The PDK used here is IHP SG13G2 with a modified .lib file: the timing, capacitance and power values were changed, while the .lef, .gds and wire RC files are unchanged. All results below are for the modified .lib, and differ from what the original PDK gives.

--- src/rtl/cpu_boot_loader.sv ---
// Boot stage for the single-cycle CPU: takes a framed program image as a byte stream,
// writes it word by word into instruction memory, checks the checksum, then releases the CPU.
module cpu_boot_loader #(
  parameter int ADDR_W = 8
) (
  input  logic              clk,
  input  logic              reset,
  input  logic [7:0]        rx_data,
  input  logic              rx_valid,
  output logic              rx_ready,
  output logic              imem_we,
  output logic [ADDR_W-1:0] imem_addr,
  output logic [31:0]       imem_wdata,
  output logic [31:0]       init_pc,
  output logic              cpu_run,
  output logic              boot_error,
  output logic              busy
);

  localparam int unsigned MAX_WORDS = 32'd1 << ADDR_W;
  localparam logic [7:0] SYNC_BYTE = 8'hA5;

  typedef enum logic [2:0] {SYNC, HDR, DATA, CSUM, RUN, ERR} state_t;

  state_t            state;
  state_t            nextState;

  logic              accept;
  logic [2:0]        hdrCnt;
  logic [1:0]        byteCnt;
  logic [15:0]       wordTotal;
  logic [15:0]       wordCnt;
  logic [7:0]        sum;
  logic [7:0]        sumNext;
  logic [23:0]       partial;
  logic [31:0]       pcReg;
  logic [ADDR_W-1:0] addr;
  logic [15:0]       nFull;
  logic              hdrBad;
  logic              lastWord;

  assign accept   = rx_valid && rx_ready;
  assign sumNext  = sum + rx_data;
  // On the 6th header byte the word count is only complete once rx_data is folded in.
  assign nFull    = {wordTotal[7:0], rx_data};
  assign hdrBad   = (pcReg[1:0] != 2'b00) || (32'(nFull) > MAX_WORDS);
  assign lastWord = (wordCnt + 16'd1) == wordTotal;
  assign init_pc  = pcReg;

  always_ff @(posedge clk or posedge reset) begin
    if (reset) begin
      state <= SYNC;
    end else begin
      state <= nextState;
    end
  end

  always_comb begin
    nextState = state;
    case (state)
      SYNC: begin
        if (accept && rx_data == SYNC_BYTE) begin
          nextState = HDR;
        end
      end
      HDR: begin
        if (accept && hdrCnt == 3'd5) begin
          if (hdrBad) begin
            nextState = ERR;
          end else if (nFull == 16'd0) begin
            nextState = CSUM;
          end else begin
            nextState = DATA;
          end
        end
      end
      DATA: begin
        if (accept && byteCnt == 2'd3 && lastWord) begin
          nextState = CSUM;
        end
      end
      CSUM: begin
        if (accept) begin
          nextState = (sumNext == 8'd0) ? RUN : ERR;
        end
      end
      default: nextState = state;
    endcase
  end

  // rx_ready is masked by reset so nothing can be taken while reset is held.
  always_comb begin
    rx_ready   = 1'b0;
    busy       = 1'b0;
    cpu_run    = 1'b0;
    boot_error = 1'b0;
    case (state)
      SYNC: rx_ready = !reset;
      HDR, DATA, CSUM: begin
        rx_ready = !reset;
        busy     = 1'b1;
      end
      RUN: cpu_run = 1'b1;
      ERR: boot_error = 1'b1;
      default: rx_ready = 1'b0;
    endcase
  end

  always_ff @(posedge clk or posedge reset) begin
    if (reset) begin
      hdrCnt     <= 3'd0;
      byteCnt    <= 2'd0;
      wordTotal  <= 16'd0;
      wordCnt    <= 16'd0;
      sum        <= 8'd0;
      partial    <= 24'd0;
      pcReg      <= 32'd0;
      addr       <= '0;
      imem_we    <= 1'b0;
      imem_addr  <= '0;
      imem_wdata <= 32'd0;
    end else begin
      imem_we <= 1'b0;
      if (accept) begin
        case (state)
          SYNC: begin
            if (rx_data == SYNC_BYTE) begin
              hdrCnt    <= 3'd0;
              byteCnt   <= 2'd0;
              wordTotal <= 16'd0;
              wordCnt   <= 16'd0;
              sum       <= 8'd0;
              partial   <= 24'd0;
              pcReg     <= 32'd0;
            end
          end
          HDR: begin
            sum    <= sumNext;
            hdrCnt <= hdrCnt + 3'd1;
            if (hdrCnt < 3'd4) begin
              pcReg <= {pcReg[23:0], rx_data};
            end else begin
              wordTotal <= {wordTotal[7:0], rx_data};
            end
            if (hdrCnt == 3'd5) begin
              addr <= pcReg[ADDR_W+1:2];
            end
          end
          DATA: begin
            sum     <= sumNext;
            byteCnt <= byteCnt + 2'd1;
            if (byteCnt == 2'd3) begin
              imem_we    <= 1'b1;
              imem_addr  <= addr;
              imem_wdata <= {partial, rx_data};
              addr       <= addr + 1'b1;
              wordCnt    <= wordCnt + 16'd1;
            end else begin
              partial <= {partial[15:0], rx_data};
            end
          end
          CSUM: sum <= sumNext;
          default: sum <= sum;
        endcase
      end
    end
  end

endmodule
--- config.mk ---
export PLATFORM = ihp-sg13g2
export DESIGN_NAME = cpu_boot_loader
export DESIGN_NICKNAME = d
export VERILOG_FILES = /design/src/rtl/cpu_boot_loader.sv
export SDC_FILE = /design/constraint.sdc
export NUM_CORES = 1
export LEC_CHECK = 0
export BUFFER_PORTS_ARGS = -buffer_cell sg13g2_buf_4
export CAP_MARGIN = 40
export CORE_UTILIZATION = 59
export CTS_BUF_LIST = sg13g2_buf_4 sg13g2_buf_8 sg13g2_buf_16
export DETAILED_ROUTE_END_ITERATION = 10
export GPL_TIMING_DRIVEN = 0
export LIB_FILES = /design/modified/sg13g2_stdcell_typ_1p20V_25C.lib
export PLACE_DENSITY = 0.82
export SLEW_MARGIN = 20
export SYNTH_ARGS = -nofsm -noshare
export SYNTH_HDL_FRONTEND = slang
export SYNTH_SLANG_ARGS = --single-unit
--- constraint.sdc ---
create_clock -name clk -period 5.7 [get_ports clk]
set_clock_uncertainty 0.2 [all_clocks]
set_input_delay 0.285 -clock clk [delete_from_list [all_inputs] [get_ports clk]]
set_output_delay 0.285 -clock clk [all_outputs]
set_load 0.005 [all_outputs]
--- ihp-sg13g2_excerpts/config.mk ---
# From ihp-sg13g2/config.mk (excerpt)
# The design's config.mk overrides what is set with ?=.
export DONT_USE_CELLS += \
sg13g2_lgcp_1 \
sg13g2_sighold \
sg13g2_slgcp_1 \
sg13g2_dfrbp_2
export IO_PLACER_V ?= Metal2
export IO_PLACER_H ?= Metal3
export MIN_ROUTING_LAYER    ?= Metal2
export MAX_ROUTING_LAYER    ?= Metal5
--- ihp-sg13g2_excerpts/tech.lef ---
# From ihp-sg13g2/lef/sg13g2_tech.lef (excerpt)
LAYER Metal2
  TYPE ROUTING ;
  DIRECTION VERTICAL ;
  PITCH 0.48 ;
  WIDTH 0.20 ;
END Metal2
LAYER Metal3
  TYPE ROUTING ;
  DIRECTION HORIZONTAL ;
  PITCH 0.42 ;
  WIDTH 0.20 ;
END Metal3
LAYER Metal4
  TYPE ROUTING ;
  DIRECTION VERTICAL ;
  PITCH 0.48 ;
  WIDTH 0.20 ;
END Metal4
LAYER Metal5
  TYPE ROUTING ;
  DIRECTION HORIZONTAL ;
  PITCH 0.42 ;
  WIDTH 0.20 ;
END Metal5
# From ihp-sg13g2/lef/sg13g2_stdcell.lef (excerpt)
SITE CoreSite
  CLASS CORE ;
  SIZE 0.48 BY 3.78 ;
END CoreSite
--- ihp-sg13g2_excerpts/setRC.tcl ---
# From ihp-sg13g2/setRC.tcl (excerpt)
# Resistance in kohm and capacitance in pF, per um of wire. Final timing uses extracted values instead.
set_layer_rc -layer Metal2 -resistance 2.53519E-03 -capacitance 1.69121E-04
set_layer_rc -layer Metal3 -resistance 1.54329E-03 -capacitance 1.82832E-04
set_layer_rc -layer Metal4 -resistance 6.31424E-04 -capacitance 1.66454E-04
set_layer_rc -layer Metal5 -resistance 6.84051E-04 -capacitance 8.57431E-05
set_wire_rc -signal -resistance 2.07259E-03 -capacitance 1.73072E-04
set_wire_rc -clock -resistance 2.48603E-03 -capacitance 1.44812E-04
--- ihp-sg13g2_excerpts/modified/cells.lib ---
/* modified .lib (not the original values) */
/* Excerpt of the modified library that the flow read. It holds, for a selection of cell families,
   the type with the most total area after synthesis of run 1. It also covers part of the worst
   setup path after synthesis of run 1. Some of that path's arcs have their delay table, with only
   the index points near the path's slews and loads. Of an arc's conditions, only those that set its
   delay on the path are kept. The other tables are samples, cut to their first index points.
   Everything else is left out. */
/* /design/modified/sg13g2_stdcell_typ_1p20V_25C.lib (modified) */
library (sg13g2_stdcell_typ_1p20V_25C) {
  delay_model : table_lookup;
  capacitive_load_unit (1,pf);
  leakage_power_unit : "1pW";
  time_unit : "1ns";
  voltage_unit : "1V";
  input_threshold_pct_fall : 50;
  input_threshold_pct_rise : 50;
  nom_voltage : 1.2;
  output_threshold_pct_fall : 50;
  output_threshold_pct_rise : 50;
  slew_lower_threshold_pct_fall : 20;
  slew_lower_threshold_pct_rise : 20;
  slew_upper_threshold_pct_fall : 80;
  slew_upper_threshold_pct_rise : 80;
  power_lut_template (POWER_7x7ds1) {
    variable_1 : input_transition_time;
    variable_2 : total_output_net_capacitance;
  }
  lu_table_template (TIMING_DELAY_7x7ds1) {
    variable_1 : input_net_transition;
    variable_2 : total_output_net_capacitance;
  }
  power_lut_template (passive_POWER_7x1ds1) {
    variable_1 : input_transition_time;
  }
  cell (sg13g2_a21oi_1) {
    area : 9.072;
    cell_leakage_power : 52.6594;
    pin (Y) {
      direction : "output";
      function : "!((A1*A2)+B1)";
      max_capacitance : 0.3;
    }
    pin (A1) {
      direction : "input";
      capacitance : 0.00310434;
    }
    pin (A2) {
      direction : "input";
      capacitance : 0.00314097;
    }
    pin (B1) {
      direction : "input";
      capacitance : 0.00296464;
    }
  }
  cell (sg13g2_a22oi_1) {
    area : 10.8486;
    pin (Y) {
      direction : "output";
      function : "!((A1*A2)+(B1*B2))";
      max_capacitance : 0.3;
      timing () {
        related_pin : "A2";
        timing_sense : negative_unate;
        timing_type : combinational;
        when : "(A1 * B1)";
        cell_fall (TIMING_DELAY_7x7ds1) {
          index_1 ("0.0966, 0.174, 0.3294, 0.6408");
          index_2 ("0.001, 0.0234");
          values ( \
            "0.0809282, 0.186105", \
            "0.102082, 0.219744", \
            "0.132311, 0.275375", \
            "0.174514, 0.363271" \
          );
        }
      }
    }
    pin (A1) {
      direction : "input";
      capacitance : 0.00319672;
    }
    pin (A2) {
      direction : "input";
      capacitance : 0.00318856;
    }
    pin (B1) {
      direction : "input";
      capacitance : 0.00312901;
    }
    pin (B2) {
      direction : "input";
      capacitance : 0.00310585;
    }
  }
  cell (sg13g2_and2_1) {
    area : 9.072;
    cell_leakage_power : 107.336;
    pin (X) {
      direction : "output";
      function : "(A*B)";
      max_capacitance : 0.3;
    }
    pin (A) {
      direction : "input";
      capacitance : 0.00261884;
    }
    pin (B) {
      direction : "input";
      capacitance : 0.0026122;
    }
  }
  cell (sg13g2_and2_2) {
    area : 10.8864;
    pin (X) {
      direction : "output";
      function : "(A*B)";
      max_capacitance : 0.6;
      timing () {
        related_pin : "A";
        timing_sense : positive_unate;
        timing_type : combinational;
        cell_fall (TIMING_DELAY_7x7ds1) {
          index_1 ("0.0186, 0.0966");
          index_2 ("0.001, 0.0468");
          values ( \
            "0.0592622, 0.113727", \
            "0.0916912, 0.147053" \
          );
        }
      }
    }
    pin (A) {
      direction : "input";
      capacitance : 0.0026148;
    }
    pin (B) {
      direction : "input";
      capacitance : 0.00262982;
    }
  }
  cell (sg13g2_buf_1) {
    area : 7.2576;
    cell_leakage_power : 49.6426;
    pin (X) {
      direction : "output";
      function : "A";
      max_capacitance : 0.3;
    }
    pin (A) {
      direction : "input";
      capacitance : 0.00237656;
    }
  }
  cell (sg13g2_buf_8) {
    area : 23.5872;
    pin (X) {
      direction : "output";
      function : "A";
      max_capacitance : 2.4;
      timing () {
        related_pin : "A";
        timing_sense : positive_unate;
        timing_type : combinational;
        cell_fall (TIMING_DELAY_7x7ds1) {
          index_1 ("0.0186, 0.0966");
          index_2 ("0.001, 0.1872");
          values ( \
            "0.06178, 0.126012", \
            "0.098194, 0.163612" \
          );
        }
      }
    }
    pin (A) {
      direction : "input";
      capacitance : 0.00899407;
    }
  }
  cell (sg13g2_dfrbpq_1) {
    area : 48.9888;
    cell_leakage_power : 362.466;
    pin (Q) {
      direction : "output";
      function : "IQ";
      max_capacitance : 0.3;
      timing () {
        related_pin : "CLK";
        timing_sense : non_unate;
        timing_type : rising_edge;
        cell_fall (TIMING_DELAY_7x7ds1) {
          index_1 ("0.0186, 0.0966");
          index_2 ("0.001, 0.0234");
          values ( \
            "0.205199, 0.278127", \
            "0.255219, 0.328314" \
          );
        }
      }
    }
    pin (CLK) {
      direction : "input";
      capacitance : 0.00362828;
      internal_power () {
        rise_power (passive_POWER_7x1ds1) {
          index_1 ("0.0186, 0.0966, 0.174");
          values ( \
            "0.0123724, 0.0119398, 0.0119693" \
          );
        }
      }
    }
    pin (D) {
      direction : "input";
      capacitance : 0.0018597;
    }
    pin (RESET_B) {
      direction : "input";
      capacitance : 0.00666352;
    }
    ff (IQ,IQN) {
      clear : "RESET_B'";
      clocked_on : "CLK";
      next_state : "D";
    }
  }
  cell (sg13g2_inv_1) {
    area : 5.4432;
    cell_leakage_power : 56.0728;
    pin (Y) {
      direction : "output";
      function : "!(A)";
      max_capacitance : 0.3;
      timing () {
        related_pin : "A";
        timing_sense : negative_unate;
        timing_type : combinational;
        cell_rise (TIMING_DELAY_7x7ds1) {
          index_1 ("0.0186, 0.0966");
          index_2 ("0.001, 0.0234");
          values ( \
            "0.0261172, 0.107819", \
            "0.0505884, 0.161771" \
          );
        }
      }
    }
    pin (A) {
      direction : "input";
      capacitance : 0.00375636;
    }
  }
  cell (sg13g2_mux2_1) {
    area : 18.144;
    cell_leakage_power : 120.706;
    pin (X) {
      direction : "output";
      function : "(!S*A0)+(S*A1)";
      max_capacitance : 0.3;
      timing () {
        related_pin : "A0";
        timing_sense : positive_unate;
        timing_type : combinational;
        cell_rise (TIMING_DELAY_7x7ds1) {
          index_1 ("0.0186, 0.0966, 0.174");
          index_2 ("0.001, 0.0234");
          values ( \
            "0.0847611, 0.160528", \
            "0.122863, 0.198986", \
            "0.14879, 0.225872" \
          );
        }
      }
    }
    pin (A0) {
      direction : "input";
      capacitance : 0.00336447;
    }
    pin (A1) {
      direction : "input";
      capacitance : 0.00349038;
    }
    pin (S) {
      direction : "input";
      capacitance : 0.00611088;
    }
  }
  cell (sg13g2_nand2_1) {
    area : 7.2576;
    cell_leakage_power : 56.8719;
    pin (Y) {
      direction : "output";
      function : "!(A*B)";
      max_capacitance : 0.3;
      internal_power () {
        related_pin : "B";
        rise_power (POWER_7x7ds1) {
          index_1 ("0.0186, 0.0966, 0.174");
          index_2 ("0.001, 0.0234, 0.039");
          values ( \
            "0.00201406, 0.00216639, 0.00214091", \
            "0.00185655, 0.00202584, 0.0020312", \
            "0.00197667, 0.00196217, 0.00200048" \
          );
        }
      }
    }
    pin (A) {
      direction : "input";
      capacitance : 0.00383829;
    }
    pin (B) {
      direction : "input";
      capacitance : 0.0039609;
    }
  }
  cell (sg13g2_nand4_1) {
    area : 10.8864;
    pin (Y) {
      direction : "output";
      function : "!(A*B*C*D)";
      max_capacitance : 0.3;
      timing () {
        related_pin : "A";
        timing_sense : negative_unate;
        timing_type : combinational;
        cell_fall (TIMING_DELAY_7x7ds1) {
          index_1 ("0.0186, 0.0966, 0.174");
          index_2 ("0.001, 0.0234, 0.039");
          values ( \
            "0.0428566, 0.177157, 0.269036", \
            "0.0624629, 0.202126, 0.294349", \
            "0.0762773, 0.227059, 0.319862" \
          );
        }
      }
    }
    pin (A) {
      direction : "input";
      capacitance : 0.00381847;
    }
    pin (B) {
      direction : "input";
      capacitance : 0.00400375;
    }
    pin (C) {
      direction : "input";
      capacitance : 0.00402866;
    }
    pin (D) {
      direction : "input";
      capacitance : 0.00398912;
    }
  }
  cell (sg13g2_nor2_1) {
    area : 7.2576;
    cell_leakage_power : 67.168;
    pin (Y) {
      direction : "output";
      function : "!(A+B)";
      max_capacitance : 0.3;
      timing () {
        related_pin : "A";
        timing_sense : negative_unate;
        timing_type : combinational;
        cell_rise (TIMING_DELAY_7x7ds1) {
          index_1 ("0.0186, 0.0966, 0.174");
          index_2 ("0.001, 0.0234, 0.039");
          values ( \
            "0.0398505, 0.164271, 0.249561", \
            "0.0623301, 0.193838, 0.279415", \
            "0.0745446, 0.219636, 0.306305" \
          );
        }
      }
    }
    pin (A) {
      direction : "input";
      capacitance : 0.00331434;
    }
    pin (B) {
      direction : "input";
      capacitance : 0.00318178;
    }
  }
  cell (sg13g2_o21ai_1) {
    area : 9.072;
    cell_leakage_power : 97.5128;
    pin (Y) {
      direction : "output";
      function : "!((A1+A2)*B1)";
      max_capacitance : 0.3;
      timing () {
        related_pin : "A1";
        timing_sense : negative_unate;
        timing_type : combinational;
        cell_rise (TIMING_DELAY_7x7ds1) {
          index_1 ("0.0186, 0.0966");
          index_2 ("0.001, 0.0234");
          values ( \
            "0.0608258, 0.203501", \
            "0.086767, 0.232989" \
          );
        }
      }
      internal_power () {
        related_pin : "B1";
        rise_power (POWER_7x7ds1) {
          index_1 ("0.0186, 0.0966, 0.174");
          index_2 ("0.001, 0.0234");
          values ( \
            "0.00181245, 0.00236207", \
            "0.00164831, 0.00210947", \
            "0.001807, 0.00195466" \
          );
        }
      }
    }
    pin (A1) {
      direction : "input";
      capacitance : 0.00384357;
    }
    pin (A2) {
      direction : "input";
      capacitance : 0.00380828;
    }
    pin (B1) {
      direction : "input";
      capacitance : 0.00365898;
    }
  }
  cell (sg13g2_or3_1) {
    area : 12.7008;
    cell_leakage_power : 58.523;
    pin (X) {
      direction : "output";
      function : "(A+B+C)";
      max_capacitance : 0.3;
      timing () {
        related_pin : "A";
        timing_sense : positive_unate;
        timing_type : combinational;
        cell_fall (TIMING_DELAY_7x7ds1) {
          index_1 ("0.0186, 0.0966");
          index_2 ("0.001, 0.0234, 0.039");
          values ( \
            "0.119668, 0.187118, 0.221204", \
            "0.143976, 0.211565, 0.245972" \
          );
        }
      }
    }
    pin (A) {
      direction : "input";
      capacitance : 0.00316496;
    }
    pin (B) {
      direction : "input";
      capacitance : 0.00308371;
    }
    pin (C) {
      direction : "input";
      capacitance : 0.00293176;
    }
  }
  cell (sg13g2_xnor2_1) {
    area : 14.5152;
    cell_leakage_power : 132.442;
    pin (Y) {
      direction : "output";
      function : "!(A^B)";
      max_capacitance : 0.3;
      timing () {
        related_pin : "A";
        timing_sense : non_unate;
        timing_type : combinational;
        cell_rise (TIMING_DELAY_7x7ds1) {
          index_1 ("0.0186, 0.0966");
          index_2 ("0.001, 0.0234");
          values ( \
            "0.0576599, 0.1976", \
            "0.0868541, 0.231698" \
          );
        }
      }
    }
    pin (A) {
      direction : "input";
      capacitance : 0.0059591;
    }
    pin (B) {
      direction : "input";
      capacitance : 0.00539361;
    }
  }
}
(results with the modified .lib)
* Word-level counts from Yosys, hierarchy flattened
Cells that the tools add are included.
** Operators by class
- Add/sub/neg operators :: 5
- Magnitude comparators :: 2
- Equal/unequal tests :: 19
- Mux-type cells :: 35
- Reductions and logical operators :: 28
** Operator list (number)
- $mux 32 :: 2
- $pmux 16 s2 :: 2
- $pmux 32 s2 :: 1
- $mux 16 :: 3
- $mux 24 :: 2
- $pmux 24 s2 :: 1
- $pmux 8 s2 :: 2
- $mux 8 :: 3
- $ne 2x2->1 const B :: 10
- $reduce_and 4->1 :: 5
- $mux 3 :: 6
- $add 16x1->16 const B :: 1
- $eq 16x16->1 :: 1
- $gt 16x9->1 const B :: 1
- $logic_not 16->1 :: 1
- $pmux 3 s4 :: 1
- $reduce_and 3->1 :: 4
- $reduce_bool 2->1 :: 5
- $eq 3x3->1 const B :: 3
- $mux 1 :: 9
- $add 8x1->8 const B :: 1
- $add 8x8->8 :: 1
- $eq 8x8->1 const B :: 1
- $logic_not 8->1 :: 1
- 17 further kinds :: 22
** Word-level totals
- Register bits after elaboration :: 153
- Input bits :: 11
- Output and inout bits :: 77
- Word-level logic and storage cells :: 101

* Longest topological paths before layout
Gate-level depths: netlist of run 1.
- Word-level depth :: 8
- Mapped depth :: 11
- Gate-level depth less buffers :: 8

* Worst setup path after synthesis of run 1
No wires, ideal clock.
- Path type :: flip-flop to flip-flop
- Start point :: register sum[0]
- End point :: register state[0]
- Library setup time :: 0.159 ns
- Data arrival time :: 1.496 ns
- Required time :: 5.341 ns
- Slack :: 3.845 ns
- Cell stages (with the launch flop) :: 11
- Buffers on the path :: 2
- Clock period less this slack :: 1.855 ns
- Cells stage by stage :: dfrbpq_1 > buf_16 > and2_2 > buf_8 > a221oi_1 > a22oi_1 > or3_1 > a221oi_1 > or3_2 > nand4_1 > a21o_1
** On the way
- Longest elaborated chain between the ends :: 5
** RTL lines
- start: declaration :: line 33 : logic [7:0] sum;
- start signal: assignment :: line 138 : sum <= sumNext;
- start signal: assignment :: line 150 : sum <= sumNext;
- start signal: assignment :: line 162 : CSUM: sum <= sumNext;
- $add 8x8->8 :: line 43 : assign sumNext = sum + rx_data;
- $logic_not 8->1 :: line 84 : nextState = (sumNext == 8'd0) ? RUN : ERR;
- $mux 1 :: line 84
- $mux 3 :: line 83 : if (accept) begin
- $pmux 3 s4 :: line 60 : case (state)
- end signal: assignment :: line 54 : state <= nextState;
- end: declaration :: line 25 : state_t state;
Every way passes these cells. The select of a mux whose other input is x is not followed.
A chain may end at the register's enable or synchronous reset.

* Worst setup path in the final report of run 1
- Start point :: input rx_data[4]
- End point :: register partial[1]
** On the way
- Longest elaborated chain between the ends :: 3
** RTL lines
- start: declaration :: line 8 : input logic [7:0] rx_data,
- $eq 8x8->1 :: line 127 : if (rx_data == SYNC_BYTE) begin
- $ne 2x2->1 (no line)
- $reduce_and 4->1 (no line)
- end signal: assignment :: line 159 : partial <= {partial[15:0], rx_data};
- end: declaration :: line 35 : logic [23:0] partial;
Every way passes these cells.

* Use of the excerpt's cells after synthesis of run 1
** Instances and area
- dfrbpq_1 :: number 153, area 7495.3 um^2
- o21ai_1 :: number 129, area 1170.3 um^2
- nand2_1 :: number 160, area 1161.2 um^2
- mux2_1 :: number 40, area 725.8 um^2
- nor2_1 :: number 43, area 312.1 um^2
- xnor2_1 :: number 20, area 290.3 um^2
- buf_1 :: number 39, area 283.0 um^2
- a21oi_1 :: number 25, area 226.8 um^2
- a22oi_1 :: number 20, area 217.0 um^2
- and2_1 :: number 20, area 181.4 um^2
- inv_1 :: number 32, area 174.2 um^2
- nand4_1 :: number 11, area 119.8 um^2
- buf_8 :: number 4, area 94.3 um^2
- or3_1 :: number 6, area 76.2 um^2
- and2_2 :: number 1, area 10.9 um^2
- types not in the excerpt (20) :: number 151, area 1747.3 um^2
- total :: number 854, area 14285.8 um^2

* Cell delays on the worst setup path before layout of run 1
No wires, ideal clock.
** Launch
- Path type :: flip-flop to flip-flop
- Clock arrival at the launching flip-flop :: 0.0000 ns
** Arc by arc
- dfrbpq_1 :: timing arc CLK to Q, transitions rise to fall, slew at the input 0.0000 ns, output load 0.0176 pF, cell delay 0.2473 ns, output arrival 0.2473 ns
- buf_16 :: timing arc A to X, transitions fall to fall, slew at the input 0.0826 ns, output load 0.0278 pF, cell delay 0.0964 ns, output arrival 0.3437 ns
- and2_2 :: timing arc A to X, transitions fall to fall, slew at the input 0.0229 ns, output load 0.0088 pF, cell delay 0.0704 ns, output arrival 0.4140 ns
- buf_8 :: timing arc A to X, transitions fall to fall, slew at the input 0.0250 ns, output load 0.0142 pF, cell delay 0.0693 ns, output arrival 0.4834 ns
- a221oi_1 :: timing arc B2 to Y, transitions fall to rise, slew at the input 0.0208 ns, output load 0.0135 pF, cell delay 0.2265 ns, output arrival 0.7098 ns
- a22oi_1 :: timing arc A2 to Y, transitions rise to fall, slew at the input 0.2428 ns, output load 0.0064 pF, cell delay 0.1467 ns, output arrival 0.8566 ns
- or3_1 :: timing arc A to X, transitions fall to fall, slew at the input 0.0926 ns, output load 0.0084 pF, cell delay 0.1650 ns, output arrival 1.0216 ns
- a221oi_1 :: timing arc B1 to Y, transitions fall to rise, slew at the input 0.0455 ns, output load 0.0071 pF, cell delay 0.1645 ns, output arrival 1.1861 ns
- or3_2 :: timing arc A to X, transitions rise to rise, slew at the input 0.1624 ns, output load 0.0069 pF, cell delay 0.1393 ns, output arrival 1.3254 ns
- nand4_1 :: timing arc A to Y, transitions rise to fall, slew at the input 0.0315 ns, output load 0.0028 pF, cell delay 0.0570 ns, output arrival 1.3824 ns
- a21o_1 :: timing arc A1 to X, transitions fall to fall, slew at the input 0.0586 ns, output load 0.0019 pF, cell delay 0.1132 ns, output arrival 1.4955 ns
** End of the path
- Data arrival time :: 1.4955 ns
- Required time :: 5.3410 ns
- Slack :: 3.8454 ns

(results with the modified .lib)
==> results of run 1 <==
==> cell type report <==
class | instances | share of cell area [%]
Timing Repair Buffer | 162 | 10.3
Sequential cell | 153 | 42.5
Multi-Input combinational cell | 595 | 33.1
Inverter | 32 | 0.987
Clock inverter | 7 | 0.216
Clock buffer | 49 | 8.53
Buffer | 74 | 4.37
==> flip-flops by register name (all words and copies together), names as in the netlist <==
| signal | cells |
|---|---|
| imem_wdata | 32 |
| init_pc | 32 |
| partial | 24 |
| wordCnt | 16 |
| wordTotal | 16 |
| addr | 8 |
| imem_addr | 8 |
| sum | 8 |
| hdrCnt | 3 |
| state | 3 |
| byteCnt | 2 |
| imem_we | 1 |
==> path summary, 6_finish.rpt <==
check	from	endpoint	slack, ns	cells past startpoint
worst max-delay path	rx_data[4]	partial[1]	3.07	14
worst min-delay path	rx_data[2]	partial[2]	0.02	4
worst max register to register	state[2]	imem_wdata[27]	3.11	10
worst min register to register	init_pc[31]	init_pc[31]	0.15	2
max in group asynchronous	reset	partial[11]	4.23	7
min in group asynchronous	reset	wordCnt[5]	0.30	4
==> per-stage QoR <==
step	setup WS [ns]	total power [W]	TNS, ns
after detailed placement	3.15	0.00242	0
after floorplan	0.401	0.00228	0
final	3.07	0.00396	0
after CTS	3.13	0.00395	0
after global placement	-0.925	0.00241	-134.00
after global routing	2.97	0.00407	0
==> routing by layer <==
metal   vias to the layer above  GRT usage (%)  share of wire (%)
Metal5                        -              0              0.013
Metal4                        2          0.332                4.8
Metal3                      254           17.8                 44
Metal2                     3240           29.6                 51
Metal1                     3471              -                  -
==> layout by cell type (no fill, tap or decap), types with 13 or more instances in the layout <==
cell type	n
a21o_1	17
a21oi_1	25
a22oi_1	20
and2_1	20
buf_1	114
buf_16	17
buf_2	16
buf_4	98
buf_8	37
dfrbpq_1	153
inv_1	39
mux2_1	40
nand2_1	160
nand3_1	20
nor2_1	43
nor3_1	14
nor4_1	13
o21ai_1	129
xnor2_1	20
==> cells in the mapped netlist, drive strengths merged <==
cell	count
nand2	160
dfrbpq	153
o21ai	129
buf	74
nor2	43
mux2	40
inv	32
a21oi	26
and2	21
a22oi	20
nand3	20
xnor2	20
a21o	17
nor3	15
nor4	14
nand2b	11
nand4	11
nand3b	8
and4	7
or3	7
xor2	7
or2	6
a221oi	5
nor2b	4
and3	3
or4	1
==> report_power, final <==
group | internal [W] | switching, W
clock network | 0.00111 | 0.000412
registers | 0.00180 | 0.0000655
logic | 0.000261 | 0.000306
==> kinds of logic (layout without fill, tap and decap cells) <==
logic type      after synthesis  count (layout)  share of synthesized area (%)
buf+inv                     106             324                           6.62
simple gates                331             331                           19.7
compound gates              197             197                           13.4
xor+xnor                     27              27                           2.74
flops                       153             153                           52.5
mux                          40              40                           5.08
==> critical path: cells and delay by family <==
kind	cells	cell delay [ns]
simple gates	4	0.83
buf+inv	8	1.28
compound gates	2	0.23
==> run_results.csv, run 1 <==
group,metric,value,unit
timing,fin_crit_sh,46.1,%
worst_setup_path,crit_fanout,8,
power_and_ir_drop,power_density,224,mW/mm2
drt,route.metal3.wl,13.7,mm
drt,totalWireLength,31.0,mm
clock_network,cts_root_buf,"buf_8",
power_and_ir_drop,peakVddDrop,0.00310,V
run_status,failed_checks,"max-fanout violations",
timing,period_minus_slack,2.63,ns
placement,postPlaceCellArea,0.0161,mm2
synthesis,syn_nets,865,
timing,drv_fanout,1,
floorplan,die_y,191,um
layout,final_cells,1072,
synthesis,seq_area_frac_synth,52.5,%
floorplan,rows,40,
synthesis,netlist_instances,854,
placement,finalWeightedCongestion,0.490,
clock_network,cts_buffers,49,
worst_setup_path,cp-start-kind,"input pin",
clock_network,postCtsSetupRepairBufs,0,
synthesis,synthesis.area,0.0143,mm2
clock_network,cts_resized,0,
clock_network,clkLatencyLatePin,0.37,ns
global_routing,grt_pass1_vias,7049,
synthesis,synth_area_leader_cell,"dfrbpq_1",
worst_setup_path,critical-path-slowest-cell,"dlygate4sd3_1",
floorplan,start_util,60.9,%
layout,multi_input_area,0.00585,mm2
clock_network,tritoncts,"done",
timing,clock.fmax,381,MHz
drt,wl_metal4,1.48,mm
layout,syn_to_final_growth,23.5,%
layout,final_core_util,75.3,%
global_routing,grt_max_degree,17,
floorplan,die-width,191,um
clock_network,clkSlewWorstSetupHoldPaths,0.03,ns
drt,drcViolationCount,0,
global_routing,overflow,0,
worst_setup_path,crit_path_frequent_cell,"buf_1",
floorplan,core_region_area,0.0234,mm2
worst_setup_path,worstPathArrival,2.61,ns
drt,metal2_length,15.8,mm
layout,nFillCells,967,
clock_network,cts_hold_buf,3,
timing,rsz0062_at_grt,"no",
timing,setup_violations,0,
synthesis,synth_top_cells_by_area,"dfrbpq_1, o21ai_1, nand2_1",
worst_setup_path,crit_chain,"dlygate4sd3_1 > buf_4 > buf_1 > nor4_1 > nand4_1 > and2_1 > buf_2 > nor2_1 > o21ai_1 > buf_4 > buf_1 > buf_2 > buf_1 > o21ai_1",
clock_network,htreeDepth,5,
global_routing,grt.total_usage,11.6,%
floorplan,taps,0,
worst_setup_path,cp-end-kind,"flip-flop",
timing,max_slew.worst_pin.slew,0.380,ns
layout,design_area,0.0176,mm2
flow_run,drv_cap,0,
drt,dr.pass1.iters,5,
layout,drive_gt1_share,16.1,%
run_status,status,"finished with violations",
global_routing,grt_pass1_wl,48.8,mm
global_routing,antenna_found_initial,0,
placement,dp_cells,1013,
clock_network,clock-sinks,153,
synthesis,synth_top_area_share,52.5,%
layout,seq_area,0.00750,mm2
timing,slew_viol_final,0,
placement,portBuffers,84,
timing,relSlewSlack,84.8,%
drt,drt-vias-per-instance,6.50,
power_and_ir_drop,p_leak,355,nW
synthesis,ys_seq_elements,153,
clock_network,cts_max_path_buffers,3,
drt,via_count,6967,
synthesis,yosysUniqueCellTypes,35,
drt,wire_per_inst,28.9,um
worst_setup_path,worst_ep_required_time,5.68,ns
floorplan,io_pins,88,
layout,nets,1078,
worst_hold_path,hp-class,"input pin to flip-flop",
timing,hold_slack,0.0193,ns
worst_setup_path,critPathKind,"input pin to flip-flop",
drt,ant_nets,0,
placement,hpwl,22.5,mm
synthesis,avgSynthCellArea,16.7,um2
layout,antenna_cells,0,
worst_setup_path,cpPeakStageDelay,0.35,ns
synthesis,yosysWarnings,1,
drt,drt_iter0_drc,543,
floorplan,dieArea,0.0363,mm2
timing,finalHoldViolCount,0,
Power figures use the tool's default switching activity.
==> run 2, diff against run 1 <==
--- a/config.mk
+++ b/config.mk
@@ -7,12 +7,12 @@
 export LEC_CHECK = 0
 export BUFFER_PORTS_ARGS = -buffer_cell sg13g2_buf_4
 export CAP_MARGIN = 40
-export CORE_UTILIZATION = 59
+export CORE_UTILIZATION = 53
 export CTS_BUF_LIST = sg13g2_buf_4 sg13g2_buf_8 sg13g2_buf_16
 export DETAILED_ROUTE_END_ITERATION = 10
 export GPL_TIMING_DRIVEN = 0
 export LIB_FILES = /design/modified/sg13g2_stdcell_typ_1p20V_25C.lib
-export PLACE_DENSITY = 0.82
+export PLACE_DENSITY = 0.78
 export SLEW_MARGIN = 20
 export SYNTH_ARGS = -nofsm -noshare
 export SYNTH_HDL_FRONTEND = slang
==> constraint.sdc (replaced) <==
create_clock -name clk -period 2.3 [get_ports clk]
set_clock_uncertainty 0.2 [all_clocks]
set_input_delay 0.115 -clock clk [delete_from_list [all_inputs] [get_ports clk]]
set_output_delay 0.115 -clock clk [all_outputs]
set_load 0.005 [all_outputs]
(results with the modified .lib)
==> run_results.csv, run 2 (synthesis gave the netlist of run 1 again) <==
group,metric,value,unit
drt,drt_iter0_drc,452,
global_routing,antenna_found_initial,0,
power_and_ir_drop,p_leak,500,nW
flow_run,drv_cap,0,
placement,hpwl,22.9,mm
worst_setup_path,timing.rr.start,"state[2]",
drt,drcViolationCount,0,
timing,drv_fanout,1,
clock_network,clkSlewWorstSetupHoldPaths,0.03,ns
worst_setup_path,worstPathArrival,2.19,ns
clock_network,cts_root_buf,"buf_8",
clock_network,htreeDepth,5,
floorplan,core_region_area,0.0266,mm2
layout,final_cells,1081,
drt,dr.pass1.iters,5,
drt,drt-vias-per-instance,6.40,
floorplan,io_pins,88,
drt,metal2_length,15.9,mm
drt,via_count,6921,
layout,antenna_cells,0,
worst_setup_path,critical-path-slowest-cell,"dfrbpq_1",
timing,clock.fmax,452,MHz
run_status,failed_checks,"max-fanout violations",
floorplan,rows,43,
global_routing,grt_max_degree,17,
global_routing,grt.total_usage,10.4,%
timing,finalHoldViolCount,0,
placement,finalWeightedCongestion,0.479,
worst_setup_path,cpPeakStageDelay,0.23,ns
placement,portBuffers,84,
worst_setup_path,critical_path_buf_inv_count,6,
power_and_ir_drop,power,0.00987,W
worst_setup_path,crit_fanout,8,
layout,drive_gt1_share,17.9,%
drt,ant_nets,0,
clock_network,tritoncts,"done",
worst_hold_path,hp-class,"input pin to flip-flop",
worst_setup_path,crit_path_frequent_cell,"buf_4",
drt,top_layer,"Metal5",
floorplan,die-width,199,um
layout,mostFrequentLayoutCells,"nand2_1, dfrbpq_1, o21ai_1",
worst_setup_path,cp-start-kind,"flip-flop",
layout,design_area,0.0178,mm2
run_status,status,"finished with violations",
power_and_ir_drop,power_density,553,mW/mm2
timing,rsz0062_at_grt,"no",
clock_network,cts_buffers,49,
clock_network,cts_max_path_buffers,3,
placement,dp_cells,1012,
worst_setup_path,critPathTopFamily,"buffers and inverters",
placement,postPlaceCellArea,0.0160,mm2
timing,max_slew.worst_pin.slew,0.394,ns
clock_network,clkLatencyLatePin,0.37,ns
timing,fin_crit_sh,96.2,%
global_routing,overflow,0,
layout,layout_commonest_cell,"nand2_1",
timing,setup-tns-final,0,ns
global_routing,grt_pass1_wl,48.0,mm
worst_setup_path,startpoint,"state[2]",
floorplan,start_util,53.7,%
worst_setup_path,critPathKind,"flip-flop to flip-flop",
drt,wl_metal4,1.41,mm
timing,hold_slack,0.0367,ns
worst_setup_path,worst_ep_required_time,2.28,ns
timing,relSlewSlack,84.3,%
drt,route.metal3.wl,13.8,mm
global_routing,grt_pass1_vias,6893,
timing,setup_violations,0,
drt,wire_per_inst,28.8,um
worst_setup_path,cp-end-kind,"flip-flop",
timing,period_minus_slack,2.21,ns
power_and_ir_drop,peakVddDrop,0.00810,V
drt,totalWireLength,31.1,mm
layout,nets,1087,
worst_setup_path,crit_chain,"buf_4 > buf_2 > nor2_2 > nand4_1 > nand2_2 > nand2_2 > a21o_1 > buf_4 > buf_1 > buf_4 > buf_1 > o21ai_1",
floorplan,taps,0,
worst_hold_path,min_from,"reset",
clock_network,clock-sinks,153,
timing,slew_viol_final,0,
floorplan,die_y,199,um
layout,syn_to_final_growth,24.8,%
floorplan,dieArea,0.0397,mm2
run 2: what timing repair did:
| item | CTS | global route |
|---|---|---|
| endpoints found under the setup margin | 89 | 73 |
| pin swaps | 1 | 3 |
| endpoints found under the hold margin | 28 | 0 |
| gates resized for setup | 6 | 15 |
| hold buffers | 10 | 0 |
| setup buffers | 1 | 2 |
| cloned | 0 | 0 |
run 2: routing by layer:
layer	global-route usage, %	up-vias
Metal5	0	-
Metal4	0.526	2
Metal3	16.1	206
Metal2	26.2	3229
Metal1	-	3484
run 2: area by class of cell:
class                      count  area, um2
fill                        1224       8770
sequential                   153       7500
multi-input combinational    595       5870
timing repair buffer         171       1970
clock buffer                  49       1500
buffer                        74        771
inverter                      32        185
clock inverter                 7       38.1
run 2: worst paths after layout:
path,end,slack (ns),cells after the start
worst max-delay path,init_pc[11],0.09,12
worst min-delay path,sum[2],0.04,6
worst max register to register,init_pc[11],0.09,12
worst min register to register,init_pc[28],0.15,2
max in group asynchronous,imem_wdata[0],1.08,6
min in group asynchronous,wordCnt[5],0.16,4
run 2: per-stage QoR:
stage	util [%]	worst slack (ns)
floorplan	-	0.445
global placement	58.3	0.0482
detailed placement	60.3	-0.288
CTS	66.8	0.0203
global route	67.0	0.0108
finish	67.0	0.0870
run 2: power breakdown:
part / internal (W) / switching, W / total, W
clock network: 0.00276 / 0.00105 / 0.00380
registers: 0.00446 / 0.000157 / 0.00461
logic: 0.000679 / 0.000770 / 0.00145
total: 0.00789 / 0.00197 / 0.00987
run 2: worst reg2reg max path: stages, from the launching register on:
cell      delay (ns)
dfrbpq_1        0.23
buf_4           0.08
buf_2           0.12
nor2_2          0.16
nand4_1         0.19
nand2_2         0.13
nand2_2         0.10
a21o_1          0.16
buf_4           0.10
buf_1           0.16
buf_4           0.12
buf_1           0.15
o21ai_1         0.14
==> run 3, diff against run 2 <==
--- a/config.mk
+++ b/config.mk
@@ -12,7 +12,7 @@
 export DETAILED_ROUTE_END_ITERATION = 10
 export GPL_TIMING_DRIVEN = 0
 export LIB_FILES = /design/modified/sg13g2_stdcell_typ_1p20V_25C.lib
-export PLACE_DENSITY = 0.78
+export PLACE_DENSITY = 0.8
 export SLEW_MARGIN = 20
 export SYNTH_ARGS = -nofsm -noshare
 export SYNTH_HDL_FRONTEND = slang
==> constraint.sdc (replaced) <==
create_clock -name clk -period 2.3 [get_ports clk]
set_clock_uncertainty 0.2 [all_clocks]
set_input_delay 0.115 -clock clk [delete_from_list [all_inputs] [get_ports clk]]
set_output_delay 0.115 -clock clk [all_outputs]
set_load 0.02 [all_outputs]
(results with the modified .lib)
==> run_results.csv, run 3 (synthesis gave the netlist of run 1 again) <==
group,metric,value,unit
global_routing,antenna_found_initial,0,
placement,finalWeightedCongestion,0.479,
clock_network,cts_buffers,49,
clock_network,clkLatencyLatePin,0.38,ns
layout,final_cells,1081,
clock_network,htreeDepth,5,
run_status,status,"finished with violations",
drt,drt-vias-per-instance,6.42,
global_routing,grt.total_usage,10.4,%
placement,dp_cells,1012,
global_routing,overflow,0,
floorplan,rows,43,
clock_network,cts_max_path_buffers,3,
floorplan,core_region_area,0.0266,mm2
layout,syn_to_final_growth,24.8,%
global_routing,grt_pass1_vias,7002,
drt,drcViolationCount,0,
timing,fin_ws,0.109,ns
drt,ant_nets,0,
floorplan,io_pins,88,
power_and_ir_drop,peakVddDrop,0.0106,V
worst_setup_path,cp-start-kind,"flip-flop",
floorplan,dieArea,0.0397,mm2
worst_hold_path,hp-class,"input pin to flip-flop",
layout,nFillCells,1250,
timing,period_minus_slack,2.19,ns
layout,nets,1087,
floorplan,die-width,199,um
power_and_ir_drop,power_density,555,mW/mm2
worst_setup_path,timing.rr.start,"state[2]",
timing,clock.fmax,456,MHz
timing,finalHoldViolCount,0,
layout,antenna_cells,0,
worst_setup_path,worstPathArrival,2.18,ns
timing,drv_fanout,1,
drt,dr.pass1.iters,5,
layout,mostFrequentLayoutCells,"nand2_1, dfrbpq_1, o21ai_1",
clock_network,tritoncts,"done",
drt,totalWireLength,30.9,mm
worst_setup_path,critPathKind,"flip-flop to flip-flop",
clock_network,clkSlewWorstSetupHoldPaths,0.03,ns
floorplan,start_util,53.7,%
timing,max_slew.worst_pin.slew,0.413,ns
floorplan,taps,0,
clock_network,clock-sinks,153,
power_and_ir_drop,p_leak,497,nW
drt,via_count,6937,
global_routing,grt_pass1_wl,47.8,mm
worst_setup_path,startpoint,"state[2]",
timing,rsz0062_at_grt,"no",
floorplan,die_y,199,um
timing,setup_violations,0,
placement,hpwl,22.7,mm
placement,portBuffers,84,
timing,relSlewSlack,83.5,%
run_status,failed_checks,"max-fanout violations",
drt,wire_per_inst,28.5,um
flow_run,drv_cap,0,
clock_network,cts_root_buf,"buf_8",
worst_setup_path,crit_fanout,8,
worst_setup_path,worst_ep_required_time,2.29,ns
global_routing,grt_max_degree,17,
worst_hold_path,min_from,"rx_data[5]",
worst_setup_path,cp-end-kind,"flip-flop",
layout,drive_gt1_share,17.4,%
placement,post-place-ws,-0.229,ns
timing,slew_viol_final,0,
timing,fin_crit_sh,95.3,%
drt,drt_iter0_drc,458,
layout,layout_commonest_cell,"nand2_1",
==> run 3: changes by cell type in the layout (fill, tap and decap cells not counted) <==
cell           before  now
dlygate4sd3_1      10   11
buf_2              30   25
nand2_1           158  159
buf_1             102  106
nand2_2             2    1
==> run 3: routing by layer <==
layer / vias to the layer above / wire length, um / track usage [%]
Metal1: 3492 / - / -
Metal2: 3203 / 15400 / 25.5
Metal3: 236 / 13700 / 16.4
Metal4: 6 / 1670 / 0.839
Metal5: - / 35 / 0
==> run 3: worst paths after layout <==
kind | to | slack (ns) | cells after the start
setup / recovery | partial[16] | 0.11 | 13
setup reg to reg | partial[16] | 0.11 | 13
max in group asynchronous | imem_wdata[0] | 0.48 | 8
min in group asynchronous | wordCnt[4] | 0.50 | 5
hold / removal | partial[5] | 0.05 | 5
hold reg to reg | partial[19] | 0.15 | 2
==> run 3: through the flow <==
step	hold WS [ns]	TNS, ns	utilization (%)	instance area [um2]	total power, W
floorplan	0.0987	0	-	14300	0.00563
global placement	0.137	0	58.3	15500	0.00594
detailed placement	0.110	-9.85	60.3	16000	0.00605
CTS	0.0190	0	66.9	17800	0.00987
global route	0.0525	0	67.0	17800	0.0102
finish	0.0510	0	67.0	17800	0.00989
==> run 3: repair_timing <==
item,4_1_cts,5_1_grt
gates resized for setup,4,11
setup buffers,1,1
endpoints found under the setup margin,75,59
pin swaps,1,2
hold buffers,11,0
endpoints found under the hold margin,27,0
gates cloned,0,0
==> run 3: report_power, final <==
| group | total [W] | internal, W | switching (W) |
|---|---|---|---|
| Sequential | 0.00462 | 0.00446 | 0.000166 |
| Combinational | 0.00147 | 0.000677 | 0.000791 |
| Clock | 0.00380 | 0.00276 | 0.00104 |
==> run 3: cell type report <==
cell class / count / area [um2] / area share [%]
flip-flops and latches: 153 / 7500 / 42.0
repair buffers: 171 / 1970 / 11.0
multi-input cells: 595 / 5870 / 32.9
plain buffers: 74 / 771 / 4.33
clock buffers: 49 / 1500 / 8.44
clock inverters: 7 / 38.1 / 0.214
inverters: 32 / 185 / 1.04
==> run 3: worst max-delay path, cell delays in order, from the launching register on <==
cell and delay (ns):
dfrbpq_1 0.23, buf_4 0.08, buf_1 0.15, nor2_2 0.17, nand3b_1 0.16, and2_1 0.10
buf_2 0.13, nor2_2 0.11, o21ai_1 0.07, buf_4 0.10, buf_2 0.12, buf_4 0.10
buf_1 0.16, o21ai_1 0.15
